--- src/rtl/split_pkg.sv ---
// Shared types and constants for the data_split2 stream splitter and its lane FIFO.
package split_pkg;

    localparam int DEFAULT_WIDTH = 2;
    localparam int DEFAULT_DEPTH = 2;

    typedef enum logic {
        LANE1 = 1'b0,
        LANE2 = 1'b1
    } lane_e;

    // Occupancy must reach DEPTH itself, hence one bit more than the pointer.
    function automatic int count_width(input int depth);
        return $clog2(depth) + 1;
    endfunction

    localparam int DEFAULT_COUNT_W = count_width(DEFAULT_DEPTH);

endpackage

--- src/rtl/split_fifo.sv ---
// Single-clock lane FIFO for data_split2: push/pop/full/count, head word shown
// directly from storage and forced to zero while empty.
module split_fifo
    import split_pkg::*;
#(
    parameter  int WIDTH = DEFAULT_WIDTH,
    parameter  int DEPTH = DEFAULT_DEPTH,
    localparam int CW    = count_width(DEPTH),
    localparam int PW    = $clog2(DEPTH)
) (
    input  logic             clk,
    input  logic             rst,
    input  logic             push,
    input  logic             pop,
    input  logic [WIDTH-1:0] din,
    output logic [WIDTH-1:0] dout,
    output logic             full,
    output logic [CW-1:0]    count
);

    logic [WIDTH-1:0] mem [DEPTH];
    logic [PW-1:0]    wr_ptr;
    logic [PW-1:0]    rd_ptr;
    logic             empty;
    logic             do_push;
    logic             do_pop;

    assign empty   = (count == '0);
    assign full    = (count == CW'(DEPTH));
    assign do_push = push && !full;
    assign do_pop  = pop && !empty;
    assign dout    = empty ? '0 : mem[rd_ptr];

    // Pointers wrap naturally because DEPTH is a power of two.
    always_ff @(posedge clk) begin
        if (rst) begin
            wr_ptr <= '0;
            rd_ptr <= '0;
            count  <= '0;
        end else begin
            if (do_push) wr_ptr <= wr_ptr + PW'(1);
            if (do_pop)  rd_ptr <= rd_ptr + PW'(1);
            case ({do_push, do_pop})
                2'b10:   count <= count + CW'(1);
                2'b01:   count <= count - CW'(1);
                default: count <= count;
            endcase
        end
    end

    // NOTE: storage is deliberately not reset; count alone decides which entries are live.
    always_ff @(posedge clk) begin
        if (do_push) mem[wr_ptr] <= din;
    end

endmodule

--- src/rtl/data_split2.sv ---
// Registered 1-to-2 stream splitter with an independent FIFO per output lane.
// Define SPLIT_ROUNDROBIN_EN to ignore sel and alternate lanes 1,2,1,2 on accepted words.
module data_split2
    import split_pkg::*;
#(
    parameter int WIDTH = DEFAULT_WIDTH,
    parameter int DEPTH = DEFAULT_DEPTH
) (
    input  logic             clk,
    input  logic             rst,
    input  logic [WIDTH-1:0] dataIn,
    input  logic             inValid,
    input  logic             sel,
    output logic             inReady,
    output logic [WIDTH-1:0] dataOut1,
    output logic             out1Valid,
    input  logic             out1Ready,
    output logic [WIDTH-1:0] dataOut2,
    output logic             out2Valid,
    input  logic             out2Ready
);

    localparam int CW = count_width(DEPTH);

    lane_e         lane;
    logic          accept;
    logic          push1, push2;
    logic          pop1, pop2;
    logic          full1, full2;
    logic [CW-1:0] count1, count2;

`ifdef SPLIT_ROUNDROBIN_EN
    lane_e toggle;

    // Advances only on an accepted word, so a stall keeps the same destination.
    always_ff @(posedge clk) begin
        if (rst)         toggle <= LANE1;
        else if (accept) toggle <= (toggle == LANE1) ? LANE2 : LANE1;
    end

    assign lane = toggle;
`else
    assign lane = lane_e'(sel);
`endif

    // A full lane refuses input even when it pops this same cycle.
    assign inReady   = !rst && !((lane == LANE1) ? full1 : full2);
    assign accept    = inValid && inReady;
    assign push1     = accept && (lane == LANE1);
    assign push2     = accept && (lane == LANE2);

    assign out1Valid = (count1 != '0);
    assign out2Valid = (count2 != '0);
    assign pop1      = out1Valid && out1Ready;
    assign pop2      = out2Valid && out2Ready;

    split_fifo #(.WIDTH(WIDTH), .DEPTH(DEPTH)) u_lane1 (
        .clk   (clk),
        .rst   (rst),
        .push  (push1),
        .pop   (pop1),
        .din   (dataIn),
        .dout  (dataOut1),
        .full  (full1),
        .count (count1)
    );

    split_fifo #(.WIDTH(WIDTH), .DEPTH(DEPTH)) u_lane2 (
        .clk   (clk),
        .rst   (rst),
        .push  (push2),
        .pop   (pop2),
        .din   (dataIn),
        .dout  (dataOut2),
        .full  (full2),
        .count (count2)
    );

endmodule

--- config.mk ---
export PLATFORM = asap7
export DESIGN_NAME = data_split2
export DESIGN_NICKNAME = d
export VERILOG_FILES = /design/src/rtl/split_pkg.sv /design/src/rtl/split_fifo.sv /design/src/rtl/data_split2.sv
export SDC_FILE = /design/constraint.sdc
export NUM_CORES = 1
export LEC_CHECK = 0
export ABC_AREA = 1
export BUFFER_PORTS_ARGS = -buffer_cell BUFx2_ASAP7_75t_R
export CAP_MARGIN = 20
export CORE_UTILIZATION = 40
export CORNER = TC
export CTS_CLUSTER_DIAMETER = 10
export DETAILED_ROUTE_END_ITERATION = 6
export HOLD_SLACK_MARGIN = 10.0
export SYNTH_ARGS = -nofsm -noshare
export SYNTH_HDL_FRONTEND = slang
export SYNTH_HIERARCHICAL = 1
export SYNTH_MINIMUM_KEEP_SIZE = 0
export SYNTH_SLANG_ARGS = --single-unit
--- constraint.sdc ---
# times in ps, capacitances in fF
create_clock -name clk -period 270 [get_ports clk]
set_input_delay 54 -clock clk [delete_from_list [all_inputs] [get_ports clk]]
set_output_delay 54 -clock clk [all_outputs]
set_load 1 [all_outputs]
==> results of run 1 <==
==> cell usage after synthesis, types with 3 or more instances <==
library cell,instances,share of area
AO21x1,6,0.034
AOI21x1,7,0.053
OA211x2,4,0.031
NOR2x1,8,0.046
OAI21x1,14,0.11
OA21x2,4,0.027
NAND2x1,20,0.11
INVx1,14,0.040
AND2x2,5,0.029
NAND2x2,3,0.029
DFFHQNx1,18,0.34
==> how the worst max path moves through the flow <==
stage / startpoint / endpoint / slack, ps / cells after the start
detailed placement: u_lane2/count[0] / u_lane1/mem[0][0] / 11 / 10
global placement: u_lane2/count[0] / u_lane1/mem[0][1] / 14 / 10
global route: u_lane1/count[0] / u_lane2/mem[0][0] / 2 / 10
finish: u_lane2/count[0] / dataOut2[1] / 11 / 4
CTS: u_lane1/count[0] / dataOut1[0] / 0.3 / 4
floorplan: u_lane2/count[0] / u_lane2/wr_ptr / -2 / 10
==> final cells by class <==
cell class	instances	area, um2	area share
multi-input combinational	82	8.515	0.4418
sequential	18	5.249	0.2723
timing repair buffer	32	2.770	0.1437
tap	44	1.283	0.06657
inverter	19	1.123	0.05824
clock buffer	4	0.3353	0.01740
==> per-stage QoR <==
step             util  cells  TNS, ps  cell area [um2]
6_report       0.5318    199        0            19.27
5_1_grt        0.5318    199        0            19.27
4_1_cts        0.5068    192        0            18.37
3_5_place_dp   0.4928    186        0            17.86
3_3_place_gp   0.4928    186        0            17.86
2_1_floorplan       -    123   -3.207            15.29
==> logic make-up (layout without fill, tap and decap cells) <==
group | Yosys count | count (layout) | synth area share
buffers and inverters | 23 | 55 | 0.1060
AND/OR/NAND/NOR | 47 | 47 | 0.2980
AO/OA/AOI/OAI | 35 | 35 | 0.2521
flip-flops | 18 | 18 | 0.3438
==> routing by layer <==
| metal | up-vias | track usage | wire [um] |
|---|---|---|---|
| M7 | - | 0 | 0 |
| M6 | 0 | 0 | 0 |
| M5 | 0 | 0.01884 | 6 |
| M4 | 9 | 0.02043 | 16 |
| M3 | 30 | 0.08873 | 111 |
| M2 | 519 | 0.1053 | 101 |
| M1 | 458 | - | - |
==> report_power, final <==
group          switching (uW)  internal, uW
registers                5.43          93.9
clock network            24.9          18.2
logic                    25.2          23.4
==> worst register-to-register path, stage by stage, from the launching register on <==
cell      delay (ps)
DFFHQNx1          62
BUFx3             25
NOR2x1            15
NAND2x2           14
NAND3x2           18
NOR2x1            18
INVx2             15
AOI21x1           18
BUFx3             24
OAI21x1           13
NOR2x1            12
NOR2x1            12
==> timing repair <==
action	in CTS	in global routing
setup endpoints to repair	4	7
pin swaps	0	1
setup buffers	2	8
gates resized for setup	0	4
hold buffers	0	0
==> results.toml, run 1 <==
[routing]
num_vias = 1016
post-route-drc-count = 0
drt_iter0_markers = 9
viasPerCell = 5.106
wl_per_cell_um = 1.181
dr.pass1.iters = 2
antenna_left = 0
postRouteWirelength_um = 235

[pwr]
ir_worst_vdd_v = 0.002331
powerDensity_mw_per_mm2 = 9912
p_total_uw = 191.1
p_leak_uw = 0.01876

[clock_tree]
h-tree-depth = 1
cts_buffers = 3
cts_root_buffer = "BUFx2"
cts_tree = "built"
clock-sinks = 18
clkSlewWorstSetupHoldPaths_ps = 32
insertion_delay_ps = 45
clock_path_buffers = 2

[layout]
nFillCells = 200
antenna_cells = 0
syn2layout_area_growth_pct = 26.27
final_cell_mix = "18 x NAND2x1, 18 x DFFHQNx1, 17 x BUFx2"
drive_above_1_share = 0.4258
nets = 164

[worst_setup_path]
crit_family = "flip-flops"
r2r_setup_slack_ps = 16
r2r.worst_path.cells = 11
cp_num_buf_inv = 2
critPathLaunchType = "register"
worst_path_largest_cell_delay_ps = 62
worst_r2r_endpoint = "u_lane1/count[0]"
worstSetupEndpointType = "output port"
critical_path_class = "reg2out"
worst_ep_arrival_time_ps = 205
worstPathCellList = "BUFx3, NAND2x2, OA211x2, BUFx2"
critPathMaxFanout = 5
required_ps = 216
r2r-start = "u_lane1/count[1]"
slowest_stage = "DFFHQNx1"

[yosys]
syn_nets = 131
yosys_warnings = 34
yosysUniqueCellTypes = 22
synth_ff_type = "DFFHQNx1"
synthesis.area_um2 = 15.27
synth_cells = 123
syn_area_per_cell_um2 = 0.1241
async_reset_ff_frac = 0
ys_seq_area_frac = 0.3438
ys_seq_elements = 18

[grt]
grt_pass1_wl_um = 411
overflow = 0
grt_max_degree = 11
track_usage = 0.04748
grt_pass1_vias = 1038

[sta]
fin_ws_ps = 10.58
worst_clock_skew_ps = 3.258
period_needed_ps = 259.4
slew_violations = 0
setup_viol = 0
rsz0062_at_grt = "no"
hold_violations = 0
worst_slew_pin_slew_ps = 52.51
whs_ps = 29.85
period_share = 0.9608
clock.fmax_mhz = 3855
relSlewSlack = 0.8359

[die]
die_x_um = 8.177
core_um2 = 36.25
rows = 22
initial_core_util = 0.4211
io_pins = 15
die_h_um = 8.177
dieArea_um2 = 66.86

[status]
outcome = "finished, final reports clean"

[placed_design]
gp_congestion = 0.4637
io_buffers = 14
post-place-ws_ps = 10.53
dp_hpwl_um = 189.6

[hold_path]
holdPathEnd = "u_lane2/mem[1][1]"
hp-class = "in2reg"
holdPathStages = 3
hp-start = "dataIn[1]"

[job]
cap_violations = 0
Note: power is estimated with default switching activity, not from simulation.
==> run 2, diff against run 1 <==
- CORE_ASPECT_RATIO: unset -> 1.5
- SETUP_SLACK_MARGIN: unset -> 40.0
- TNS_END_PERCENT: unset -> 30
==> run 2 against run 1 <==
  * Largest cell class unchanged
  * Sequential power about the same
  * Total power up 1.6%
  * Largest power group unchanged
  * Sequential cell count unchanged
  * Sequential share of layout area down 1.6 points
  * Highest routed layer unchanged
  * Critical path depth up 7
  * Maximum frequency down 2.4%
==> results.toml, run 2 (same netlist as run 1, synthesis figures left out) <==
[clock_tree]
clock_path_buffers = 2
cts_tree = "built"
clock-sinks = 18
h-tree-depth = 1
insertion_delay_ps = 47
cts_buffers = 3
cts_hold_buf = 0
cts_root_buffer = "BUFx2"
clkSlewWorstSetupHoldPaths_ps = 35

[sta]
hold_violations = 0
slew_violations = 0
period_share = 0.9847
fin_setup_tns_ps = 0
worst_slew_pin_slew_ps = 53.83
worst_clock_skew_ps = 4.741
setup_viol = 0
rsz0062_at_grt = "yes"
whs_ps = 28.98
clock.fmax_mhz = 3761
relSlewSlack = 0.8318
period_needed_ps = 265.9

[layout]
fin_cells = 214
final-seq-area_um2 = 5.249
drive_above_1_share = 0.4625
final_cell_mix = "24 x BUFx3, 18 x NAND2x1, 18 x DFFHQNx1"
multi_input_area_um2 = 8.690
nets = 169
syn2layout_area_growth_pct = 34.00
final_common_cell = "BUFx3"
nFillCells = 207
antenna_cells = 0

[die]
die_h_um = 9.566
initial_core_util = 0.4215
io_pins = 15
dieArea_um2 = 67.38
rows = 27
die_x_um = 7.044
core_um2 = 36.22

[routing]
wl_per_cell_um = 1.164
antenna_left = 0
postRouteWirelength_um = 249
dr.pass1.iters = 2
viasPerCell = 4.958
num_vias = 1061
post-route-drc-count = 0
drt_iter0_markers = 16

[worst_setup_path]
worstSetupEndpointType = "register"
worst_ep_arrival_time_ps = 299
critPathLaunchType = "register"
required_ps = 303
critPathMaxFanout = 3
critical_path_class = "reg2reg"

[placed_design]
dp_hpwl_um = 195.9
gp_congestion = 0.4986
io_buffers = 14
dp.cells = 196

[pwr]
powerDensity_mw_per_mm2 = 9490
ir_worst_vdd_v = 0.002893
p_leak_uw = 0.02078

[grt]
grt_max_degree = 11
overflow = 0
grt_pass1_wl_um = 430
grt_pass1_vias = 1096
track_usage = 0.04941

[job]
cap_violations = 0

[status]
outcome = "finished, final reports clean"

[hold_path]
hp-class = "in2reg"
## run 2: cell types whose count changed in the layout (fill, tap and decap cells not counted)
cell / previous run / this run
BUFx3: 15 / 24
BUFx2: 17 / 12
NOR2x1: 8 / 5
NOR2x2: 0 / 3
BUFx12f: 0 / 1
INVx2: 4 / 3
INVx4: 0 / 1
## run 2: where the power goes
part / switching, uW / total (uW) / leakage (uW) / internal (uW)
Sequential: 5.27 / 99.2 / 0.00403 / 93.9
Clock: 25.9 / 44.1 / 0.000341 / 18.2
Combinational: 26.2 / 50.8 / 0.0164 / 24.7
## run 2: worst max-delay path: stages, from the launching register on
cell	delay, ps
DFFHQNx1	60
BUFx3	23
INVx4	8
NOR2x2	9
AOI21x1	17
NAND3x2	29
NOR2x2	16
INVx2	13
AOI21x1	18
BUFx3	26
AO21x1	24
OAI21x1	9
## run 2: cell type report
type                       count  area share
multi-input combinational     82      0.4248
tap                           54     0.07698
sequential                    18      0.2566
clock buffer                   4     0.01639
inverter                      19     0.05631
timing repair buffer          37      0.1689
## run 2: what timing repair did
item	CTS	global route
pin swaps	6	11
hold endpoints to repair	0	0
setup endpoints to repair	20	24
resized for setup	10	2
setup buffers	9	5
## run 2: metrics by stage
step                      area (um2)  worst slack (ps)  power [uW]    util
after global routing           20.46            -7.792       200.2  0.5648
after floorplan                15.50             3.356       140.3       -
after CTS                      19.95             4.430       194.2  0.5507
final                          20.46             4.131       194.1  0.5648
after detailed placement       18.30             6.503       149.5  0.5052
after global placement         18.30             8.582       148.9  0.5052
## run 2: layer usage
layer / vias to the layer above / share of wire / global-route usage / wire length (um)
M1: 468 / - / - / -
M2: 553 / 0.33 / 0.08222 / 81
M3: 25 / 0.57 / 0.1180 / 143
M4: 15 / 0.044 / 0.01179 / 11
M5: 0 / 0.056 / 0.02445 / 14
M6: 0 / 0 / 0 / 0
M7: - / 0 / 0 / 0
## run 2: path summary, 6_finish.rpt
| check | start | end | slack [ps] | depth (start not counted) |
|---|---|---|---|---|
| max | u_lane2/count[0] | u_lane1/mem[0][1] | 4 | 11 |
| min | dataIn[0] | u_lane1/mem[0][0] | 29 | 3 |
| max reg2reg | u_lane2/count[0] | u_lane1/mem[0][1] | 4 | 11 |
| min reg2reg | u_lane2/mem[1][1] | u_lane2/mem[1][1] | 64 | 3 |
==> run 3, diff against run 2 <==
- ABC_AREA: 1 -> unset
==> run 3 against run 2 <==
  * Die area shrank 6.0%
  * Sequential share of layout area up 1.7 points
  * Core utilization up 0.69 points
  * Register-to-register slack gained 4 ps
  * Clock skew down 1.4 ps
==> results.toml, run 3 <==
[pwr]
pwr-share-comb = 0.264
ir_worst_vdd_v = 0.004364
swShare = 0.2729
power_frac_seq = 0.520
p_leak_uw = 0.02060
powerDensity_mw_per_mm2 = 10490
p_int_uw = 147.2
pwr-share-clk = 0.216
switching_power_uw = 55.25
p_total_uw = 202.4

[routing]
num_vias = 995
postRouteWirelength_um = 247
viasPerCell = 5.000
wl_m2_um = 89
post-route-drc-count = 0
wl_m4_um = 9
dr.pass1.iters = 3
wl_m3_um = 137
drt_iter0_markers = 33
antenna_left = 0
wl_per_cell_um = 1.241

[layout]
final_common_cell = "BUFx3"
antenna_cells = 0
final_cell_mix = "20 x BUFx3, 16 x DFFHQNx1, 13 x OA211x2"
syn2layout_area_growth_pct = 37.24
nets = 156
drive_above_1_share = 0.6190

[worst_setup_path]
worst_ep_arrival_time_ps = 212
critPathLaunchType = "register"
required_ps = 216
crit_end = "inReady"
critPathMaxFanout = 2
critical_path_class = "reg2out"
r2r.worst_path.cells = 9
cp-startpoint = "u_lane2/count[1]"
worst_r2r_endpoint = "u_lane1/count[0]"
worstSetupEndpointType = "output port"
r2r-start = "u_lane1/count[0]"
r2r_setup_slack_ps = 8

[yosys]
synthTopCellsByCount = "18 x DFFHQNx1, 16 x INVx1, 13 x OA211x2"
syn_nets = 120
ys_seq_area_frac = 0.3734
ys_seq_elements = 18
synth_ff_type = "DFFHQNx1"
synth_area_leader_cell = "DFFHQNx1"
yosys_warnings = 34
yosysUniqueCellTypes = 17
synth_top_cell_area_share = 0.3734
synthesis.area_um2 = 14.06
synth.most_common_cell = "DFFHQNx1"
async_reset_ff_frac = 0
syn_area_per_cell_um2 = 0.1255
synth_area_leaders = "DFFHQNx1 37%, OA211x2 11%, NAND2x1 6.8%"
synth_cells = 112

[die]
io_pins = 15
die_h_um = 9.259
initial_core_util = 0.4166
core_um2 = 33.74
rows = 26
dieArea_um2 = 63.32
die_x_um = 6.839

[grt]
grt_max_degree = 11
grt_pass1_vias = 1019
overflow = 0
track_usage = 0.05157
grt_pass1_wl_um = 416

[sta]
whs_ps = 22.18
period_share = 0.9842
relSlewSlack = 0.8714
setup_viol = 0
rsz0062_at_grt = "yes"
worst_slew_pin_slew_ps = 41.16
hold_violations = 0
clock.fmax_mhz = 3763
slew_violations = 0
period_needed_ps = 265.7
fin_ws_ps = 4.254
worst_clock_skew_ps = 3.320

[clock_tree]
clock-sinks = 18
h-tree-depth = 1
clock_path_buffers = 2
cts_tree = "built"
cts_root_buffer = "BUFx2"
insertion_delay_ps = 45
cts_buffers = 3
clkSlewWorstSetupHoldPaths_ps = 32

[status]
outcome = "finished, final reports clean"

[hold_path]
hp-class = "in2reg"

[job]
cap_violations = 0

[placed_design]
post-place-ws_ps = 19.70
dp_hpwl_um = 183
gp_congestion = 0.5282
io_buffers = 14
run 3: layout make-up:
| type | instances | area [um2] |
|---|---|---|
| multi-input cells | 72 | 8.019 |
| flip-flops and latches | 18 | 5.278 |
| well taps | 52 | 1.516 |
| clock buffers | 4 | 0.3353 |
| inverters | 20 | 1.079 |
| repair buffers | 33 | 3.062 |
| fillers | 198 | 14.45 |
run 3: repair_timing:
action                     CTS  global route
hold endpoints to repair     0             0
setup endpoints to repair   24            23
setup buffers                9             4
pin swaps                    7            20
gates cloned                 0             0
hold buffers                 0             0
resized for setup           11             8
run 3: worst min path at each step:
| stage | start | end | slack [ps] | cells after the start |
|---|---|---|---|---|
| floorplan | rst | u_lane2/count[0] | 47 | 1 |
| global placement | rst | u_lane1/count[0] | 73 | 2 |
| detailed placement | rst | u_lane1/count[0] | 73 | 2 |
| CTS | rst | u_lane1/count[0] | 22 | 2 |
| global route | rst | u_lane1/count[0] | 21 | 2 |
| finish | rst | u_lane1/count[0] | 22 | 2 |
run 3: cells by family (layout without fill, tap and decap cells):
group / Yosys count / after routing / share of synthesized area
buffers and inverters: 22 / 57 / 0.09336
DFF: 18 / 18 / 0.3734
AOI/OAI and AO/OA: 37 / 37 / 0.2905
and+or+nand+nor: 35 / 35 / 0.2427
run 3: per-stage QoR:
| step | utilization | cells | TNS [ps] | cell area (um2) |
|---|---|---|---|---|
| 2_1_floorplan | - | 112 | 0 | 14.24 |
| 3_3_place_gp | 0.5043 | 182 | 0 | 17.01 |
| 3_5_place_dp | 0.5043 | 182 | 0 | 17.01 |
| 4_1_cts | 0.5497 | 195 | 0 | 18.55 |
| 5_1_grt | 0.5717 | 199 | -3.865 | 19.29 |
| 6_report | 0.5717 | 199 | 0 | 19.29 |
run 3: power groups by stage:
| stage | Sequential [uW] | Combinational (uW) | Clock, uW |
|---|---|---|---|
| finish | 105 | 53.4 | 43.8 |
| detailed placement | 109 | 45.5 | 0 |
| global placement | 109 | 44.9 | 0 |
| CTS | 106 | 50.8 | 44.6 |
| floorplan | 109 | 36.9 | 0 |
| global route | 106 | 56.2 | 46.7 |
run 3: per-layer routing:
metal / up-vias / global-route usage / part of all wire
M5: 0 / 0.02214 / 0.040
M1: 443 / - / -
M7: - / 0 / 0
M4: 11 / 0.01685 / 0.036
M2: 514 / 0.09694 / 0.36
M3: 27 / 0.1118 / 0.55
M6: 0 / 0 / 0
run 3: critical path, stage by stage (launching register included):
cell and delay (ps):
DFFHQNx1 63, INVx2 17, NAND2x2 12, INVx2 11, NAND2x1 9, OA211x2 35
BUFx3 19
